This design was run with modified .lib files in place of the original ASAP7 PDK's. Gate delays, capacitances and power were changed (see the excerpt below), so these are not the results of the original ASAP7. The PDK's .lef, .gds and wire RC files are unchanged.

$ cat src/rtl/keypad_code_lock.sv
// Four-digit keypad code lock: synchronises the scanner strobe, collects BCD digits,
// checks them against a stored code and drives unlock/alarm with failure lockout.
module keypad_code_lock #(
   parameter logic [15:0] CODE_INIT    = 16'h1234,
   parameter logic [23:0] TIMEOUT      = 24'd4_000_000,
   parameter logic [23:0] UNLOCK_TIME  = 24'd8_000_000,
   parameter logic [23:0] LOCKOUT_TIME = 24'd16_000_000,
   parameter logic [1:0]  MAX_FAIL     = 2'd3
) (
   input  logic        fin,
   input  logic        rst,
   input  logic [3:0]  keycode,
   input  logic        key_pulse,
   output logic        unlock,
   output logic        alarm,
   output logic        fail_pulse,
   output logic        saved_pulse,
   output logic [15:0] entry,
   output logic [2:0]  digit_cnt
);

   typedef enum logic [2:0] {
      S_IDLE,
      S_ENTRY,
      S_CHECK,
      S_OPEN,
      S_LOCKOUT
   } state_t;

   state_t      r_state;
   logic [2:0]  r_sync;
   logic [23:0] r_timer;
   logic [15:0] r_entry;
   logic [2:0]  r_digit_cnt;
   logic [15:0] r_code;
   logic [1:0]  r_fail_cnt;
   logic        r_unlock;
   logic        r_alarm;
   logic        r_fail_pulse;
   logic        r_saved_pulse;

   logic        w_key_evt;
   logic        w_is_digit;
   logic        w_is_clear;
   logic        w_is_enter;
   logic        w_expired;
   logic        w_full;
   logic        w_pass;
   logic [1:0]  w_fail_next;
   logic [15:0] w_shift;

   // r_sync[1:0] is the 2-FF synchroniser, r_sync[2] the delayed copy for edge detect
   always_ff @(posedge fin or posedge rst) begin
      if (rst) begin
         r_sync <= '0;
      end else begin
         r_sync <= {r_sync[1:0], key_pulse};
      end
   end

   assign w_key_evt   = r_sync[1] & ~r_sync[2];
   assign w_is_digit  = (keycode <= 4'd9);
   assign w_is_clear  = (keycode == 4'd10);
   assign w_is_enter  = (keycode == 4'd11);
   assign w_expired   = (r_timer == '0);
   assign w_full      = (r_digit_cnt == 3'd4);
   assign w_pass      = w_full && (r_entry == r_code);
   assign w_fail_next = r_fail_cnt + 2'd1;
   assign w_shift     = {r_entry[11:0], keycode};

   always_ff @(posedge fin or posedge rst) begin
      if (rst) begin
         r_state       <= S_IDLE;
         r_timer       <= '0;
         r_entry       <= '0;
         r_digit_cnt   <= '0;
         r_code        <= CODE_INIT;
         r_fail_cnt    <= '0;
         r_unlock      <= 1'b0;
         r_alarm       <= 1'b0;
         r_fail_pulse  <= 1'b0;
         r_saved_pulse <= 1'b0;
      end else begin
         r_fail_pulse  <= 1'b0;
         r_saved_pulse <= 1'b0;
         if (!w_expired) begin
            r_timer <= r_timer - 24'd1;
         end

         case (r_state)
            S_IDLE: begin
               if (w_key_evt && w_is_digit) begin
                  r_state     <= S_ENTRY;
                  r_entry     <= {12'h000, keycode};
                  r_digit_cnt <= 3'd1;
                  r_timer     <= TIMEOUT;
               end
            end

            S_ENTRY: begin
               if (w_expired) begin
                  r_state     <= S_IDLE;
                  r_entry     <= '0;
                  r_digit_cnt <= '0;
               end else if (w_key_evt) begin
                  if (w_is_digit) begin
                     r_timer <= TIMEOUT;
                     if (!w_full) begin
                        r_entry     <= w_shift;
                        r_digit_cnt <= r_digit_cnt + 3'd1;
                     end
                  end else if (w_is_clear) begin
                     r_state     <= S_IDLE;
                     r_entry     <= '0;
                     r_digit_cnt <= '0;
                  end else if (w_is_enter) begin
                     r_state <= S_CHECK;
                  end
               end
            end

            S_CHECK: begin
               r_entry     <= '0;
               r_digit_cnt <= '0;
               if (w_pass) begin
                  r_state    <= S_OPEN;
                  r_fail_cnt <= '0;
                  r_unlock   <= 1'b1;
                  r_timer    <= UNLOCK_TIME;
               end else begin
                  r_fail_cnt   <= w_fail_next;
                  r_fail_pulse <= 1'b1;
                  if (w_fail_next == MAX_FAIL) begin
                     r_state <= S_LOCKOUT;
                     r_alarm <= 1'b1;
                     r_timer <= LOCKOUT_TIME;
                  end else begin
                     r_state <= S_IDLE;
                  end
               end
            end

            S_OPEN: begin
               if (w_expired) begin
                  r_state     <= S_IDLE;
                  r_unlock    <= 1'b0;
                  r_entry     <= '0;
                  r_digit_cnt <= '0;
               end else if (w_key_evt) begin
                  if (w_is_digit) begin
                     // digits re-arm the unlock window so a new code can be keyed in
                     r_timer <= UNLOCK_TIME;
                     if (!w_full) begin
                        r_entry     <= w_shift;
                        r_digit_cnt <= r_digit_cnt + 3'd1;
                     end
                  end else if (w_is_enter) begin
                     r_entry     <= '0;
                     r_digit_cnt <= '0;
                     if (w_full) begin
                        r_code        <= r_entry;
                        r_saved_pulse <= 1'b1;
                        r_state       <= S_IDLE;
                        r_unlock      <= 1'b0;
                     end
                  end else if (w_is_clear) begin
                     r_state     <= S_IDLE;
                     r_unlock    <= 1'b0;
                     r_entry     <= '0;
                     r_digit_cnt <= '0;
                  end
               end
            end

            S_LOCKOUT: begin
               if (w_expired) begin
                  r_state    <= S_IDLE;
                  r_fail_cnt <= '0;
                  r_alarm    <= 1'b0;
               end
            end

            default: begin
               r_state     <= S_IDLE;
               r_unlock    <= 1'b0;
               r_alarm     <= 1'b0;
               r_entry     <= '0;
               r_digit_cnt <= '0;
            end
         endcase
      end
   end

   assign unlock      = r_unlock;
   assign alarm       = r_alarm;
   assign fail_pulse  = r_fail_pulse;
   assign saved_pulse = r_saved_pulse;
   assign entry       = r_entry;
   assign digit_cnt   = r_digit_cnt;

endmodule

$ cat config.mk
export PLATFORM = asap7
export DESIGN_NAME = keypad_code_lock
export DESIGN_NICKNAME = d
export VERILOG_FILES = /design/src/rtl/keypad_code_lock.sv
export SDC_FILE = /design/constraint.sdc
export NUM_CORES = 1
export LEC_CHECK = 0
export BC_NLDM_LIB_FILES = /design/modified/asap7sc7p5t_AO_RVT_FF_nldm_211120.lib /design/modified/asap7sc7p5t_INVBUF_RVT_FF_nldm_220122.lib /design/modified/asap7sc7p5t_OA_RVT_FF_nldm_211120.lib /design/modified/asap7sc7p5t_SIMPLE_RVT_FF_nldm_211120.lib /design/modified/asap7sc7p5t_SEQ_RVT_FF_nldm_220123.lib
export BUFFER_PORTS_ARGS = -buffer_cell BUFx2_ASAP7_75t_R
export CORE_MARGIN = 1
export CORE_UTILIZATION = 60
export CORNER = BC
export CTS_CLUSTER_DIAMETER = 15
export DETAILED_ROUTE_END_ITERATION = 8
export GPL_TIMING_DRIVEN = 0
export PLACE_DENSITY = 0.91
export SYNTH_ARGS = -nofsm -noshare
export SYNTH_HDL_FRONTEND = slang
export SYNTH_SLANG_ARGS = --single-unit
$ cat constraint.sdc
# times in ps, capacitances in fF
create_clock -name fin -period 220 [get_ports fin]
set_input_delay 44 -clock fin [delete_from_list [all_inputs] [get_ports fin]]
set_output_delay 44 -clock fin [all_outputs]
set_load 1 [all_outputs]
$ cat asap7_excerpts/config.mk
# From asap7/config.mk (excerpt)
# A value set with ?= is a default, which the design's own settings replace.
export DONT_USE_CELLS          = *x1p*_ASAP7* *xp*_ASAP7*
export DONT_USE_CELLS          += SDF* ICG*
export IO_PLACER_H             ?= M4
export IO_PLACER_V             ?= M5
export MIN_ROUTING_LAYER       ?= M2
export MIN_CLK_ROUTING_LAYER   ?= M4
export MAX_ROUTING_LAYER       ?= M7
$ cat asap7_excerpts/tech.lef
# From asap7/lef/asap7_tech_1x_201209.lef (excerpt)
LAYER M2
  TYPE ROUTING ;
  DIRECTION HORIZONTAL ;
  WIDTH 0.018 ;
  PITCH 0.045 0.036 ;
END M2
LAYER M3
  TYPE ROUTING ;
  DIRECTION VERTICAL ;
  PITCH 0.036 ;
  WIDTH 0.018 ;
END M3
LAYER M4
  TYPE ROUTING ;
  DIRECTION HORIZONTAL ;
  PITCH 0.048 ;
  WIDTH 0.024 ;
END M4
LAYER M5
  TYPE ROUTING ;
  DIRECTION VERTICAL ;
  PITCH 0.048 ;
  WIDTH 0.024 ;
END M5
LAYER M6
  TYPE ROUTING ;
  DIRECTION HORIZONTAL ;
  PITCH 0.064 ;
  WIDTH 0.032 ;
END M6
LAYER M7
  TYPE ROUTING ;
  DIRECTION VERTICAL ;
  PITCH 0.064 ;
  WIDTH 0.032 ;
  TYPE ROUTING ;
  DIRECTION VERTICAL ;
END M7
# From asap7/lef/asap7sc7p5t_28_R_1x_220121a.lef (excerpt)
SITE asap7sc7p5t
  CLASS CORE ;
  SIZE 0.054 BY 0.270 ;
END asap7sc7p5t
$ cat asap7_excerpts/setRC.tcl
# From asap7/setRC.tcl (excerpt)
# Resistance in kohm and capacitance in fF, per um of wire. Final timing uses extracted values instead.
set_layer_rc -layer M2 -resistance 4.62311E-02 -capacitance 1.84542E-01
set_layer_rc -layer M3 -resistance 3.63251E-02 -capacitance 1.53955E-01
set_layer_rc -layer M4 -resistance 2.03083E-02 -capacitance 1.89434E-01
set_layer_rc -layer M5 -resistance 1.93005E-02 -capacitance 1.71593E-01
set_layer_rc -layer M6 -resistance 1.18619E-02 -capacitance 1.76146E-01
set_layer_rc -layer M7 -resistance 1.25311E-02 -capacitance 1.47030E-01
set_wire_rc -signal -resistance 3.23151E-02 -capacitance 1.73323E-01
set_wire_rc -clock -resistance 5.13971E-02 -capacitance 1.44549E-01
$ cat asap7_excerpts/modified/cells.lib
/* Modified .lib (not the original ASAP7 values) */
/* Excerpt of the modified library that the flow read. It holds, for a selection of cell families,
   the type with the most instances after synthesis of the first run. It also covers part of the
   worst setup path after synthesis of the first run. Delay tables are given for some arcs of that
   path, cut to the rows and columns near its slews and loads. Of an arc's conditions, only those
   that set its delay on the path are kept. The other tables are samples, cut to their first index
   points. All files have the units and conditions of the first. Everything else is left out. */
/* /design/modified/asap7sc7p5t_AO_RVT_FF_nldm_211120.lib (modified) */
library (asap7sc7p5t_AO_RVT_FF_nldm_211120) {
  delay_model : table_lookup;
  capacitive_load_unit (1,ff);
  leakage_power_unit : "1pW";
  time_unit : "1ps";
  voltage_unit : "1V";
  nom_voltage : 0.77;
  lu_table_template (delay_template_7x7_x1) {
    variable_1 : input_net_transition;
    variable_2 : total_output_net_capacitance;
  }
  cell (AO21x1_ASAP7_75t_R) {
    area : 0.08748;
    leakage_power () {
      value : 127.123;
    }
    pin (Y) {
      direction : output;
      function : "(A1 * A2) + (B)";
    }
    pin (A1) {
      direction : input;
      capacitance : 0.874211;
      rise_capacitance : 0.874211;
      fall_capacitance : 0.862352;
    }
    pin (A2) {
      direction : input;
      capacitance : 0.894184;
      rise_capacitance : 0.894184;
      fall_capacitance : 0.893941;
    }
    pin (B) {
      direction : input;
      capacitance : 0.894593;
      rise_capacitance : 0.883813;
      fall_capacitance : 0.894593;
    }
  }
  cell (AOI211x1_ASAP7_75t_R) {
    area : 0.17496;
    pin (Y) {
      direction : output;
      function : "(!A1 * !B * !C) + (!A2 * !B * !C)";
      timing () {
        related_pin : "A1";
        timing_sense : negative_unate;
        timing_type : combinational;
        cell_fall (delay_template_7x7_x1) {
          index_1 ("10, 20");
          index_2 ("2.88, 5.76, 11.52");
          values ( \
            "16.84, 26.0944, 44.55", \
            "18.384, 27.707, 46.1958" \
          );
        }
      }
    }
    pin (A1) {
      direction : input;
      capacitance : 1.29124;
      rise_capacitance : 1.27901;
      fall_capacitance : 1.29124;
    }
    pin (A2) {
      direction : input;
      capacitance : 1.40577;
      rise_capacitance : 1.38347;
      fall_capacitance : 1.40577;
    }
    pin (B) {
      direction : input;
      capacitance : 1.37485;
      rise_capacitance : 1.35185;
      fall_capacitance : 1.37485;
    }
    pin (C) {
      direction : input;
      capacitance : 1.49415;
      rise_capacitance : 1.49415;
      fall_capacitance : 1.49182;
    }
  }
}
/* /design/modified/asap7sc7p5t_INVBUF_RVT_FF_nldm_220122.lib (modified) */
library (asap7sc7p5t_INVBUF_RVT_FF_nldm_211120) {
  lu_table_template (delay_template_7x7_x1) {
    variable_1 : input_net_transition;
    variable_2 : total_output_net_capacitance;
  }
  cell (BUFx6f_ASAP7_75t_R) {
    area : 0.1458;
    leakage_power () {
      value : 307.897;
    }
    pin (Y) {
      direction : output;
      function : "A";
      timing () {
        related_pin : "A";
        timing_sense : positive_unate;
        timing_type : combinational;
        cell_rise (delay_template_7x7_x1) {
          index_1 ("5, 10, 20");
          index_2 ("2.88, 5.76, 11.52");
          values ( \
            "7.04315, 8.11333, 9.96395", \
            "8.03578, 9.10054, 10.9351", \
            "9.63295, 10.7101, 12.5526" \
          );
        }
      }
    }
    pin (A) {
      direction : input;
      capacitance : 1.34649;
      rise_capacitance : 1.34649;
      fall_capacitance : 1.34292;
    }
  }
  cell (INVx1_ASAP7_75t_R) {
    area : 0.04374;
    leakage_power () {
      value : 57.0784;
    }
    pin (Y) {
      direction : output;
      function : "!A";
      timing () {
        related_pin : "A";
        timing_sense : negative_unate;
        timing_type : combinational;
        cell_rise (delay_template_7x7_x1) {
          index_1 ("5, 10, 20");
          index_2 ("0.72, 1.44, 2.88");
          values ( \
            "3.29476, 4.54755, 7.0007", \
            "4.23236, 5.61434, 8.05645", \
            "5.55926, 7.39494, 10.2876" \
          );
        }
      }
    }
    pin (A) {
      direction : input;
      capacitance : 0.936691;
      rise_capacitance : 0.936639;
      fall_capacitance : 0.936691;
    }
  }
}
/* /design/modified/asap7sc7p5t_OA_RVT_FF_nldm_211120.lib (modified) */
library (asap7sc7p5t_OA_RVT_FF_nldm_211120) {
  lu_table_template (delay_template_7x7_x1) {
    variable_1 : input_net_transition;
    variable_2 : total_output_net_capacitance;
  }
  power_lut_template (power_template_7x7_x1) {
    variable_1 : input_transition_time;
    variable_2 : total_output_net_capacitance;
  }
  cell (OA21x2_ASAP7_75t_R) {
    area : 0.10206;
    leakage_power () {
      value : 203.636;
    }
    pin (Y) {
      direction : output;
      function : "(A1 * B) + (A2 * B)";
      internal_power () {
        related_pin : "B";
        when : "(!A1 * A2)";
        rise_power (power_template_7x7_x1) {
          index_1 ("5, 10, 20");
          index_2 ("1.44, 2.88");
          values ( \
            "0.256476, 0.268345", \
            "0.249507, 0.260588", \
            "0.243889, 0.251819" \
          );
        }
      }
    }
    pin (A1) {
      direction : input;
      capacitance : 0.735845;
      rise_capacitance : 0.726043;
      fall_capacitance : 0.735845;
    }
    pin (A2) {
      direction : input;
      capacitance : 0.771703;
      rise_capacitance : 0.771703;
      fall_capacitance : 0.771621;
    }
    pin (B) {
      direction : input;
      capacitance : 0.757222;
      rise_capacitance : 0.757222;
      fall_capacitance : 0.74881;
    }
  }
  cell (OA22x2_ASAP7_75t_R) {
    area : 0.1458;
    pin (Y) {
      direction : output;
      function : "(A1 * B1) + (A1 * B2) + (A2 * B1) + (A2 * B2)";
      timing () {
        related_pin : "B1";
        timing_sense : positive_unate;
        timing_type : combinational;
        when : "(A1 * !A2 * !B2)";
        cell_rise (delay_template_7x7_x1) {
          index_1 ("5, 10, 20");
          index_2 ("1.44, 2.88");
          values ( \
            "12.3084, 14.1692", \
            "13.0402, 14.9115", \
            "14.4764, 16.3306" \
          );
        }
      }
    }
    pin (A1) {
      direction : input;
      capacitance : 0.726869;
      rise_capacitance : 0.717771;
      fall_capacitance : 0.726869;
    }
    pin (A2) {
      direction : input;
      capacitance : 0.773013;
      rise_capacitance : 0.772653;
      fall_capacitance : 0.773013;
    }
    pin (B1) {
      direction : input;
      capacitance : 0.670212;
      rise_capacitance : 0.670212;
      fall_capacitance : 0.669801;
    }
    pin (B2) {
      direction : input;
      capacitance : 0.735665;
      rise_capacitance : 0.735665;
      fall_capacitance : 0.727829;
    }
  }
}
/* /design/modified/asap7sc7p5t_SIMPLE_RVT_FF_nldm_211120.lib (modified) */
library (asap7sc7p5t_SIMPLE_RVT_FF_nldm_250407) {
  lu_table_template (delay_template_7x7) {
    variable_1 : input_net_transition;
    variable_2 : total_output_net_capacitance;
  }
  power_lut_template (power_template_7x7) {
    variable_1 : input_transition_time;
    variable_2 : total_output_net_capacitance;
  }
  cell (AND3x1_ASAP7_75t_R) {
    area : 0.08748;
    cell_leakage_power : 92.2097;
    leakage_power () {
      value : 92.2097;
    }
    pin (Y) {
      direction : output;
      function : "(A * B * C)";
    }
    pin (A) {
      direction : input;
      capacitance : 0.895051;
      rise_capacitance : 0.893818;
      fall_capacitance : 0.895051;
    }
    pin (B) {
      direction : input;
      capacitance : 0.839052;
      rise_capacitance : 0.839052;
      fall_capacitance : 0.823748;
    }
    pin (C) {
      direction : input;
      capacitance : 0.884221;
      rise_capacitance : 0.884221;
      fall_capacitance : 0.867865;
    }
  }
  cell (AND5x2_ASAP7_75t_R) {
    area : 0.2916;
    pin (Y) {
      direction : output;
      function : "(A * B * C * D * E)";
      timing () {
        related_pin : "C";
        timing_sense : positive_unate;
        timing_type : combinational;
        cell_rise (delay_template_7x7) {
          index_1 ("40, 80");
          index_2 ("5.76, 11.52");
          values ( \
            "29.1882, 35.8798", \
            "32.0648, 38.8834" \
          );
        }
      }
    }
    pin (A) {
      direction : input;
      capacitance : 1.48868;
      rise_capacitance : 1.48409;
      fall_capacitance : 1.48868;
    }
    pin (B) {
      direction : input;
      capacitance : 1.42288;
      rise_capacitance : 1.42288;
      fall_capacitance : 1.3804;
    }
    pin (C) {
      direction : input;
      capacitance : 1.46643;
      rise_capacitance : 1.46643;
      fall_capacitance : 1.42358;
    }
    pin (D) {
      direction : input;
      capacitance : 1.42081;
      rise_capacitance : 1.42081;
      fall_capacitance : 1.37308;
    }
    pin (E) {
      direction : input;
      capacitance : 1.40476;
      rise_capacitance : 1.40476;
      fall_capacitance : 1.35697;
    }
  }
  cell (NAND2x1_ASAP7_75t_R) {
    area : 0.08748;
    cell_leakage_power : 157.729;
    leakage_power () {
      value : 157.729;
    }
    pin (Y) {
      direction : output;
      function : "(!A) + (!B)";
      timing () {
        related_pin : "B";
        timing_sense : negative_unate;
        timing_type : combinational;
        cell_rise (delay_template_7x7) {
          index_1 ("20, 40");
          index_2 ("2.88, 5.76");
          values ( \
            "15.8836, 23.0169", \
            "20.975, 29.3356" \
          );
        }
      }
    }
    pin (A) {
      direction : input;
      capacitance : 1.34872;
      rise_capacitance : 1.34872;
      fall_capacitance : 1.30664;
    }
    pin (B) {
      direction : input;
      capacitance : 1.35069;
      rise_capacitance : 1.34868;
      fall_capacitance : 1.35069;
    }
  }
  cell (NOR2x1_ASAP7_75t_R) {
    area : 0.08748;
    cell_leakage_power : 61.011;
    leakage_power () {
      value : 61.011;
    }
    pin (Y) {
      direction : output;
      function : "(!A * !B)";
      timing () {
        related_pin : "A";
        timing_sense : negative_unate;
        timing_type : combinational;
        cell_rise (delay_template_7x7) {
          index_1 ("5, 10");
          index_2 ("0.72, 1.44, 2.88");
          values ( \
            "4.25595, 5.44087, 7.75843", \
            "5.02041, 6.24315, 8.57231" \
          );
        }
      }
    }
    pin (A) {
      direction : input;
      capacitance : 1.23107;
      rise_capacitance : 1.18961;
      fall_capacitance : 1.23107;
    }
    pin (B) {
      direction : input;
      capacitance : 1.24773;
      rise_capacitance : 1.24773;
      fall_capacitance : 1.24552;
    }
  }
  cell (OR3x1_ASAP7_75t_R) {
    area : 0.08748;
    cell_leakage_power : 123.771;
    leakage_power () {
      value : 123.771;
    }
    pin (Y) {
      direction : output;
      function : "(A) + (B) + (C)";
      timing () {
        related_pin : "A";
        timing_sense : positive_unate;
        timing_type : combinational;
        cell_rise (delay_template_7x7) {
          index_1 ("5, 10");
          index_2 ("0.72, 1.44, 2.88");
          values ( \
            "6.39074, 7.7223, 10.2181", \
            "7.29101, 8.62426, 11.1249" \
          );
        }
      }
    }
    pin (A) {
      direction : input;
      capacitance : 0.732138;
      rise_capacitance : 0.732138;
      fall_capacitance : 0.730763;
    }
    pin (B) {
      direction : input;
      capacitance : 0.686769;
      rise_capacitance : 0.673635;
      fall_capacitance : 0.686769;
    }
    pin (C) {
      direction : input;
      capacitance : 0.72382;
      rise_capacitance : 0.709143;
      fall_capacitance : 0.72382;
    }
  }
  cell (TIEHIx1_ASAP7_75t_R) {
    area : 0.04374;
    cell_leakage_power : 1.79023;
    leakage_power () {
      value : 1.79023;
    }
    pin (H) {
      direction : output;
      function : "1";
    }
  }
  cell (XNOR2x2_ASAP7_75t_R) {
    area : 0.16038;
    cell_leakage_power : 293.293;
    leakage_power () {
      value : 293.293;
    }
    pin (Y) {
      direction : output;
      function : "(A * B) + (!A * !B)";
      timing () {
        related_pin : "A";
        timing_sense : non_unate;
        timing_type : combinational;
        cell_rise (delay_template_7x7) {
          index_1 ("5, 10, 20");
          index_2 ("1.44, 2.88");
          values ( \
            "12.4412, 13.8016", \
            "13.1344, 14.4981", \
            "14.3477, 15.7097" \
          );
        }
      }
      internal_power () {
        related_pin : "B";
        rise_power (power_template_7x7) {
          index_1 ("5, 10, 20");
          index_2 ("1.44, 2.88");
          values ( \
            "1.30689, 1.32751", \
            "1.2944, 1.31379", \
            "1.28683, 1.30661" \
          );
        }
      }
    }
    pin (A) {
      direction : input;
      capacitance : 1.49349;
      rise_capacitance : 1.48465;
      fall_capacitance : 1.49349;
    }
    pin (B) {
      direction : input;
      capacitance : 1.39979;
      rise_capacitance : 1.39979;
      fall_capacitance : 1.26714;
    }
  }
}
/* /design/modified/asap7sc7p5t_SEQ_RVT_FF_nldm_220123.lib (modified) */
library (asap7sc7p5t_SEQ_RVT_FF_nldm_220123) {
  lu_table_template (delay_template_7x7) {
    variable_1 : input_net_transition;
    variable_2 : total_output_net_capacitance;
  }
  power_lut_template (passive_power_template_7x1) {
    variable_1 : input_transition_time;
  }
  cell (DFFASRHQNx1_ASAP7_75t_R) {
    area : 0.37908;
    leakage_power () {
      value : 274.566;
    }
    pin (QN) {
      direction : output;
      function : "IQN";
      timing () {
        related_pin : "CLK";
        timing_sense : non_unate;
        timing_type : rising_edge;
        cell_rise (delay_template_7x7) {
          index_1 ("5, 10");
          index_2 ("2.88, 5.76");
          values ( \
            "46.7685, 56.5432", \
            "48.3117, 58.0845" \
          );
        }
      }
    }
    pin (CLK) {
      direction : input;
      capacitance : 0.56353;
      rise_capacitance : 0.56353;
      fall_capacitance : 0.563313;
      internal_power () {
        when : "(!D * !RESETN * !SETN * !QN)";
        rise_power (passive_power_template_7x1) {
          index_1 ("5, 10, 20");
          values ( \
            "0.324465, 0.31977, 0.315223" \
          );
        }
      }
    }
    pin (D) {
      direction : input;
      capacitance : 0.69824;
      rise_capacitance : 0.69824;
      fall_capacitance : 0.694972;
    }
    pin (RESETN) {
      direction : input;
      capacitance : 0.899258;
      rise_capacitance : 0.899258;
      fall_capacitance : 0.896339;
    }
    pin (SETN) {
      direction : input;
      capacitance : 1.3042;
      rise_capacitance : 1.30156;
      fall_capacitance : 1.3042;
    }
    ff (IQN,IQNN) {
      clear : "!SETN";
      clocked_on : "CLK";
      next_state : "!D";
      preset : "!RESETN";
    }
  }
}
# results with the modified .lib
Word level (Yosys, flattened, before mapping)
Cells that the tools add are included.
{"block": "classes", "n_eq_ne": 21, "bitwise": 7, "order_cmp": 1, "addsub": 3, "reduce_logical": 13, "muxes": 71}
{"op": "$mux W24", "count": 10}
{"op": "$mux W16", "count": 10}
{"op": "$pmux W24 S4", "count": 1}
{"op": "$mux W3", "count": 24}
{"op": "$pmux W16 S4", "count": 1}
{"op": "$logic_not A24 Y1", "count": 1}
{"op": "$sub A24 B1 Y24 const B", "count": 1}
{"op": "$mux W1", "count": 18}
{"op": "$eq A16 B16 Y1", "count": 1}
{"op": "$pmux W3 S5", "count": 1}
{"op": "$ne A3 B3 Y1 const B", "count": 4}
{"op": "$ne A4 B4 Y1 const B", "count": 3}
{"op": "$pmux W3 S4", "count": 1}
{"op": "$reduce_and A6 Y1", "count": 2}
{"op": "$ne A2 B2 Y1 const B", "count": 5}
{"op": "$reduce_and A9 Y1", "count": 1}
{"op": "$eq A4 B4 Y1 const B", "count": 2}
{"op": "$reduce_and A4 Y1", "count": 2}
{"op": "$eq A3 B2 Y1 const B", "count": 2}
{"op": "$eq A3 B3 Y1 const B", "count": 2}
{"op": "$not A1 Y1", "count": 6}
{"op": "$pmux W1 S3", "count": 2}
{"op": "$reduce_or A3 Y1", "count": 2}
{"op": "$le A4 B4 Y1 const B", "count": 1}
{"op": "other kinds (11)", "count": 13}
{"block": "word_totals", "word_cells": 127, "register_bits": 71, "in_bits": 7, "output_inout_bits": 23}

Logic depth before layout (Yosys ltp)
Gate-level depths: netlist of the first run.
{"block": "depth", "ltp_word": 7, "ltp_mapped": 8, "mapped_depth_nobuf": 6}

Least setup slack after synthesis of the first run
No wires, ideal clock.
{"block": "synth_timing", "path_type": "reg-to-reg", "start": "register r_timer[2]", "end": "register r_unlock (netlist: unlock)", "setup_time_ps": 14.7, "path_slack_ps": 21.9, "path_buffers": 0, "stages_incl_launch_ff": 7, "synth_period_minus_slack_ps": 198.1, "required_ps": 205.3, "arrival_ps": 183.4, "path_cell_list": "DFFASRHQNx1 AND5x2 AND3x4 AOI211x1 NAND2x1 AND4x1 OA22x2"}
{"block": "synth_between", "elab_chain_cells": 3, "elab_cells_between_ends": 8, "classes_between": "eq/ne (4); mux (2); reduce/logical (2)"}
{"element": "start, declared", "line_no": "32", "rtl": "logic [23:0] r_timer;"}
{"element": "start signal, assigned", "line_no": "87", "rtl": "r_timer <= r_timer - 24'd1;"}
{"element": "$logic_not A24 Y1 *", "line_no": "65", "rtl": "assign w_expired = (r_timer == '0);"}
{"element": "$ne A4 B4 Y1 (no source line), or another cell as far along"}
{"element": "$reduce_and A6 Y1 (no source line) or $pmux W1 S3 (tied branches)"}
{"element": "end signal, assigned", "line_no": "79", "rtl": "r_unlock <= 1'b0;"}
{"element": "end signal, assigned", "line_no": "128", "rtl": "r_unlock <= 1'b1;"}
{"element": "end signal, assigned", "line_no": "146", "rtl": "r_unlock <= 1'b0;"}
{"element": "end, declared", "line_no": "37", "rtl": "logic r_unlock;"}
Every way passes the cells marked *; elsewhere a longest branch is shown, timed or not.
A chain may end at the register's enable or synchronous reset.

Worst setup path in the final report of the first run
Ends and elaborated chain as after synthesis.

The excerpt's cells in the synthesized netlist of the first run
{"cell_type": "DFFASRHQNx1", "count": 71, "area_um2": 26.915}
{"cell_type": "INVx1", "count": 39, "area_um2": 1.706}
{"cell_type": "AO21x1", "count": 35, "area_um2": 3.062}
{"cell_type": "OA21x2", "count": 33, "area_um2": 3.368}
{"cell_type": "NAND2x1", "count": 32, "area_um2": 2.799}
{"cell_type": "XNOR2x2", "count": 27, "area_um2": 4.330}
{"cell_type": "AND3x1", "count": 22, "area_um2": 1.925}
{"cell_type": "NOR2x1", "count": 10, "area_um2": 0.875}
{"cell_type": "OR3x1", "count": 7, "area_um2": 0.612}
{"cell_type": "BUFx6f", "count": 6, "area_um2": 0.875}
{"cell_type": "AOI211x1", "count": 3, "area_um2": 0.525}
{"cell_type": "AND5x2", "count": 2, "area_um2": 0.583}
{"cell_type": "OA22x2", "count": 1, "area_um2": 0.146}
{"cell_type": "TIEHIx1", "count": 1, "area_um2": 0.044}
{"cell_type": "other types (29)", "count": 112, "area_um2": 13.282}
{"cell_type": "all cells", "count": 401, "area_um2": 61.046}

Cell delays on the worst setup path before layout of the first run
No wires, ideal clock.
{"block": "synth_path_start", "path_type": "reg-to-reg", "launch_clock_arrival_ps": 0.0}
{"cell_type": "DFFASRHQNx1", "pins": "CLK to QN", "edge_in_out": "rise to rise", "in_slew_ps": 0.0, "load_cap_fF": 5.39, "cell_delay_ps": 53.7, "out_arrival_ps": 53.7}
{"cell_type": "AND5x2", "pins": "C to Y", "edge_in_out": "rise to rise", "in_slew_ps": 42.1, "load_cap_fF": 6.08, "cell_delay_ps": 29.7, "out_arrival_ps": 83.5}
{"cell_type": "AND3x4", "pins": "A to Y", "edge_in_out": "rise to rise", "in_slew_ps": 19.1, "load_cap_fF": 7.43, "cell_delay_ps": 19.8, "out_arrival_ps": 103.3}
{"cell_type": "AOI211x1", "pins": "A1 to Y", "edge_in_out": "rise to fall", "in_slew_ps": 12.7, "load_cap_fF": 4.47, "cell_delay_ps": 22.4, "out_arrival_ps": 125.7}
{"cell_type": "NAND2x1", "pins": "B to Y", "edge_in_out": "fall to rise", "in_slew_ps": 39.5, "load_cap_fF": 5.28, "cell_delay_ps": 27.8, "out_arrival_ps": 153.5}
{"cell_type": "AND4x1", "pins": "C to Y", "edge_in_out": "rise to rise", "in_slew_ps": 36.1, "load_cap_fF": 0.67, "cell_delay_ps": 18.2, "out_arrival_ps": 171.7}
{"cell_type": "OA22x2", "pins": "B1 to Y", "edge_in_out": "rise to rise", "in_slew_ps": 7.7, "load_cap_fF": 0.70, "cell_delay_ps": 11.7, "out_arrival_ps": 183.4}
{"block": "synth_capture", "arrival_ps": 183.4, "required_ps": 205.3, "path_slack_ps": 21.9}

# results with the modified .lib
==> results.json, run 1 <==
{
  "worst_ep_required_time_ps": 235,
  "post-cts-setup-buffers": 0,
  "worstSetupPathType": "register to register",
  "grt_util_m3_pct": 17.32,
  "ys_seq_area_share_pct": 44.09,
  "ys_warn_count": 1,
  "hold_ws_ps": 8.925,
  "power_switching_mw": 1.187,
  "finalHoldViolations": 0,
  "postRouteAntennaNets": 0,
  "cts_tree": "built",
  "min_period_over_period_pct": 98.26,
  "synth-compound-area-share_pct": 20.87,
  "synthAdderAreaFrac_pct": 0,
  "cts_buffers": 9,
  "swShare_pct": 45.77,
  "stdcell_count": 588,
  "cp_max_fo": 8,
  "fmax_mhz": 4626,
  "ys_seq_elements": 71,
  "setup_viol": 0,
  "core_um2": 100.3,
  "clock-sinks": 71,
  "initial_utilization_pct": 60.84,
  "cts_buffer_depth": 2,
  "cp-end-kind": "register",
  "grt_start_max_net_pins": 32,
  "grt_pass1_vias": 3812,
  "clk_pin_slew_ps": 15,
  "hold_path_class": "input pin to register",
  "seqPwrFrac_pct": 33.9,
  "yosys.area_share.simple_pct": 21.09,
  "nets": 518,
  "startpoint_type": "register",
  "drc": 0,
  "cts_htree_levels": 3,
  "synthDistinctLibCells": 43,
  "wire_per_inst_um": 1.840,
  "antenna_cells": 0,
  "clockRootBuffer": "BUFx2",
  "drv_slew": 0,
  "io_pins": 30,
  "track_usage_pct": 9.376,
  "avgSynthCellArea_um2": 0.1522,
  "grtUsagem4_pct": 2.324,
  "finalSetupTns_ps": 0,
  "synth_comb_area_leader": "simple AND/OR/NAND/NOR gates",
  "grt_pass1_wl_um": 1800,
  "first_pass_iters": 4,
  "io_buffers": 27,
  "die_y_um": 12.09,
  "vias": 4232,
  "drive_gt1_share_pct": 34.05,
  "rows": 37,
  "synth_area_um2": 61.05,
  "max-vdd-ir-drop_mv": 10.91,
  "clk_latency_ps": 29,
  "gr-total-overflow": 0,
  "dp.final_hpwl_um": 820,
  "rsz0062_at_grt": "false",
  "intPower_mw": 1.406,
  "die_w_um": 12.09,
  "max-cap-violations": 0,
  "grtUsagem2_pct": 23.57,
  "grt-busiest-layer": "M2",
  "drt_wl_total_um": 1082,
  "place_congestion": 0.5883,
  "worst_pin_slew_ps": 100.6,
  "drtIter0Drc": 122,
  "leakage_nw": 58.86,
  "placed_cells": 574,
  "pwr-share-clk_pct": 9.5,
  "finClkSkew_ps": 2.962,
  "postCtsHoldBufs": 0,
  "synth-xor-area-share_pct": 7.882,
  "status": "finished, final reports clean",
  "synthCells": 401,
  "avgViaCountPerCell": 7.197,
  "dieArea_um2": 146.1,
  "pwr_density_cell_mw_per_mm2": 37070,
  "cts_resized": 0,
  "area_delta_synth_final_pct": 14.62,
  "relSlewSlack_pct": 68.55,
  "fin_crit_ps": 216.2,
  "worstPathArrival_ps": 231,
  "combinationalPowerShare_pct": 56.7
}
## sequential cells by signal, indices dropped and copies added (netlist names), 2 cells and up
| signal | flops |
|---|---|
| r_sync | 3 |
| r_timer | 24 |
| r_state | 3 |
| entry | 16 |
| r_fail_cnt | 2 |
| r_code | 16 |
| digit_cnt | 3 |
## through the flow
| step | instance area, µm² | util [%] | setup WS, ps | total power [mW] |
|---|---|---|---|---|
| 2_1_floorplan | 64.11 | - | 21.88 | 2.157 |
| 3_3_place_gp | 68.23 | 68.00 | 2.696 | 2.325 |
| 3_5_place_dp | 68.88 | 68.64 | 10.22 | 2.350 |
| 4_1_cts | 69.97 | 69.73 | 6.810 | 2.593 |
| 5_1_grt | 69.97 | 69.73 | 0.2076 | 2.682 |
| 6_report | 69.97 | 69.73 | 3.830 | 2.593 |
## routing by layer
layer | vias to the layer above | wire (µm)
M2 | 2318 | 382
M3 | 326 | 519
M1 | 1547 | -
M7 | - | 0
M4 | 34 | 143
M6 | 2 | 3
M5 | 5 | 31
## kinds of logic (layout without fill, tap and decap cells)
group / Yosys count / in the layout
AND/OR/NAND/NOR: 128 / 128
AO/OA/AOI/OAI: 114 / 114
buffers and inverters: 57 / 100
XOR/XNOR: 30 / 30
other: 1 / 71
flip-flops: 71 / 71
## final cells by class
cell class	count	area, µm²
plain buffers	18	1.954
tie cells	71	3.106
well taps	74	2.158
inverters	39	1.706
clock inverters	1	0.05832
multi-input cells	272	30.43
clock buffers	13	1.035
repair buffers	29	2.610
flip-flops and latches	71	26.91
fillers	465	30.37
## power by group through the flow
| stage | Sequential (mW) | Combinational, mW | Clock [mW] |
|---|---|---|---|
| finish | 0.878 | 1.47 | 0.246 |
| global route | 0.891 | 1.53 | 0.264 |
| CTS | 0.877 | 1.47 | 0.249 |
| detailed placement | 0.889 | 1.46 | 0 |
| global placement | 0.884 | 1.44 | 0 |
| floorplan | 0.867 | 1.29 | 0 |
## synthesized netlist by cell type (all sizes together)
cell type,n,share of area [%]
AND3,25,4.2
OA31,1,0.36
AND4,18,3.2
NOR2,10,1.4
AOI211,3,0.86
OAI21,4,0.76
XNOR2,27,7.1
AND2,20,3.0
OR2,4,0.62
XOR2,3,0.79
OA22,1,0.24
OR3,9,1.4
AO22,1,0.21
DFFASRHQN,71,44
BUF,18,3.2
AO21,35,5.0
OA21,33,5.5
NAND2,33,4.8
OAI22,1,0.24
AO32,4,0.76
OR4,1,0.17
AO221,6,1.5
NOR3,1,0.26
AND5,5,1.5
OA211,7,1.3
NAND3,2,0.53
AOI22,14,3.3
INV,39,2.8
AOI21,4,0.76
TIEHI,1,0.072
## critical path, cell delays in order (launching register included)
cell and delay (ps):
DFFASRHQNx1 59, AND5x2 31, AND3x4 20, AOI211x1 26, NAND2x1 31, AND4x1 19
OA22x2 12
## cell usage in the layout, fill, tap and decap left out, types with 2 or more instances in the layout
cell type / instances
DFFASRHQNx1: 71
TIEHIx1: 71
BUFx2: 44
INVx1: 39
AO21x1: 35
OA21x2: 33
NAND2x1: 32
XNOR2x2: 27
AND3x1: 22
AND2x2: 19
AOI22x1: 14
NOR2x1: 10
AND4x2: 9
AND4x1: 9
OA211x2: 7
OR3x1: 7
BUFx6f: 6
AO221x1: 5
BUFx3: 4
AOI21x1: 4
OAI21x1: 4
AO32x1: 4
AND3x4: 3
BUFx4f: 3
OR2x2: 3
AOI211x1: 3
AND5x1: 3
XOR2x2: 3
AND5x2: 2
NAND3x1: 2
BUFx16f: 2
## path summary, 6_finish.rpt
path / start / endpoint / slack (ps) / cells after the start
setup / recovery: r_timer[2]$_DFF_PP0_ / unlock$_DFFE_PP0P_ / 4 / 6
min in group asynchronous: rst / saved_pulse$_DFF_PP0_ / 26 / 2
hold / removal: key_pulse / r_sync[0]$_DFF_PP0_ / 9 / 1
setup reg to reg: r_timer[2]$_DFF_PP0_ / unlock$_DFFE_PP0P_ / 4 / 6
hold reg to reg: r_sync[0]$_DFF_PP0_ / r_sync[1]$_DFF_PP0_ / 31 / 1
max in group asynchronous: rst / r_code[4]$_DFFE_PP1P_ / 133 / 3
Power figures use the tool's default switching activity.
==> run 2, diff against run 1 <==
- ABC_AREA: not set -> 1
- PLACE_DENSITY: 0.91 -> 0.9
- SKIP_CTS_REPAIR_TIMING: not set -> 1
# results with the modified .lib
==> run 2 against run 1 <==
Against the previous run:
- global-route usage is 1.5 points higher
- wire length increased by 30%
- clock power is 53% higher
- combinational power is 24% higher
- cell area grew 17%
- power grew 16%
- clock skew down 0.28 ps
- via count is 20% higher
- clock-buffer cell count is 2 higher
- non-clock buffer count rose by 1
- largest power group unchanged
==> results.json, run 2 <==
{
  "synthArstFlopShare_pct": 100.0,
  "cts_tree": "built",
  "largest_reg_flops": 24,
  "yosys.area.top_type_share_pct": 37.41,
  "rows": 40,
  "finalSetupTns_ps": 0,
  "leakage_nw": 68.01,
  "clockRootBuffer": "BUFx4",
  "drc": 0,
  "hold_path_class": "input pin to register",
  "clk_pin_slew_ps": 12,
  "clk_latency_ps": 30,
  "yosysMostFrequentCell": "NOR2x1",
  "fin_util_pct": 69.63,
  "cp-end-kind": "register",
  "worstPathArrival_ps": 223,
  "dieArea_um2": 167.7,
  "ys_warn_count": 1,
  "cts_buffers": 9,
  "max-vdd-ir-drop_mv": 12.35,
  "status": "finished, final reports clean",
  "area_delta_synth_final_pct": 14.00,
  "synthDistinctLibCells": 31,
  "track_usage_pct": 10.86,
  "finClkSkew_ps": 2.677,
  "wire_per_inst_um": 1.924,
  "antenna_cells": 0,
  "clock-sinks": 71,
  "rsz0062_at_grt": "false",
  "cp_max_fo": 10,
  "ys.flop_type": "DFFASRHQNx1",
  "io_pins": 30,
  "fin_crit_ps": 208.2,
  "drtIter0Drc": 109,
  "grt_pass1_vias": 4724,
  "postRouteAntennaNets": 0,
  "setup_viol": 0,
  "top_register": "r_timer",
  "avgSynthCellArea_um2": 0.1337,
  "placed_area_um2": 80.03,
  "cts_buffer_depth": 2,
  "cts_htree_levels": 3,
  "max-cap-violations": 0,
  "die_w_um": 12.95,
  "timing.final.ws_setup_ps": 11.77,
  "worst_ep_required_time_ps": 235,
  "final_common_cell": "NOR2x1",
  "ys_seq_area_share_pct": 37.41,
  "relSlewSlack_pct": 64.36,
  "io_buffers": 28,
  "pwr_density_cell_mw_per_mm2": 36770,
  "dp_slack_ps": 15.68,
  "finalHoldViolations": 0,
  "grt_pass1_wl_um": 2305,
  "fmax_mhz": 4802,
  "synth.top_cells.by_area": "DFFASRHQNx1, NOR2x1, OAI21x1",
  "drt_wl_total_um": 1412,
  "synth_area_um2": 71.95,
  "synthCells": 538,
  "grt_start_max_net_pins": 28,
  "startpoint_type": "register",
  "synth_commonest_cells": "NOR2x1, INVx1, DFFASRHQNx1",
  "nets": 656,
  "die_y_um": 12.95,
  "vias": 5092,
  "dp.final_hpwl_um": 1062,
  "gr-total-overflow": 0,
  "drv_slew": 0,
  "worst_pin_slew_ps": 114.0,
  "first_pass_iters": 3,
  "drive_gt1_share_pct": 24.77,
  "avgViaCountPerCell": 6.937,
  "initial_utilization_pct": 61.08,
  "ys_seq_elements": 71,
  "synth_top_area_cell": "DFFASRHQNx1",
  "min_period_over_period_pct": 94.65,
  "final_cell_mix": "NOR2x1, INVx1, DFFASRHQNx1, TIEHIx1, OAI21x1",
  "stdcell_area_um2": 82.03,
  "core_um2": 117.8,
  "place_congestion": 0.5594,
  "worstSetupPathType": "register to register",
  "n_fill_cell": 573
}
[run 2: critical path: stages, from the launching register on]
cell and delay [ps]:
DFFASRHQNx1 58, NAND2x2 12, NOR2x2 10, NAND2x2 13
NOR3x2 18, NOR3x2 10, OR2x2 12, BUFx6f 11
NOR2x2 9, INVx4 9, BUFx12f 11, OAI21x1 8
[run 2: kinds of logic (layout without fill, tap and decap cells)]
| kind of cell | after synthesis | after routing | share of synthesized area, % |
|---|---|---|---|
| AOI/OAI and AO/OA | 129 | 129 | 18.95 |
| xor gates and xnor gates | 28 | 28 | 6.241 |
| buffers and inverters | 94 | 140 | 7.396 |
| DFF | 71 | 71 | 37.41 |
| other | 1 | 71 | 0.06079 |
| and+or+nand+nor | 215 | 215 | 29.95 |
[run 2: where the power goes]
group	internal [mW]	total, mW	leakage (nW)	switching (mW)
sequential	0.618	0.810	11.7	0.192
clock	0.184	0.377	1.94	0.193
combinational	0.690	1.83	54.3	1.14
total	1.49	3.02	68.0	1.52
[run 2: final cells by class]
type	count	area, µm²	area share (%)
buffer	18	1.925	2.346
clock buffer	15	1.939	2.364
clock inverter	1	0.05832	0.07110
inverter	76	3.397	4.141
multi-input combinational	372	39.67	48.36
sequential	71	26.91	32.81
tap	80	2.333	2.844
tie	71	3.106	3.786
timing repair buffer	30	2.683	3.271
[run 2: metal layers]
layer | global-route usage (%) | wire (µm) | up-vias
M1 | - | - | 1871
M2 | 24.27 | 462 | 2786
M3 | 23.97 | 764 | 392
M4 | 2.513 | 162 | 43
M5 | 2.002 | 23 | 0
M6 | 0 | 0 | 0
M7 | 0 | 0 | -
[run 2: worst paths after layout]
check | from | to | slack, ps | depth (start not counted)
worst max-delay path | r_timer[0]$_DFF_PP0_ | entry[12]$_DFFE_PP0P_ | 12 | 11
worst min-delay path | key_pulse | r_sync[0]$_DFF_PP0_ | 8 | 1
worst max register to register | r_timer[0]$_DFF_PP0_ | entry[12]$_DFFE_PP0P_ | 12 | 11
worst min register to register | r_sync[0]$_DFF_PP0_ | r_sync[1]$_DFF_PP0_ | 30 | 1
max in group asynchronous | rst | r_state[1]$_DFFE_PP0P_ | 123 | 4
min in group asynchronous | rst | r_code[10]$_DFFE_PP0P_ | 31 | 2
[run 2: per-stage QoR]
stage	instances	total power, mW	hold WS [ps]
final	734	3.016	7.986
after global routing	734	3.106	7.646
after CTS	734	3.010	8.707
after detailed placement	718	2.630	30.74
after global placement	716	2.595	30.29
after floorplan	608	2.418	30.02
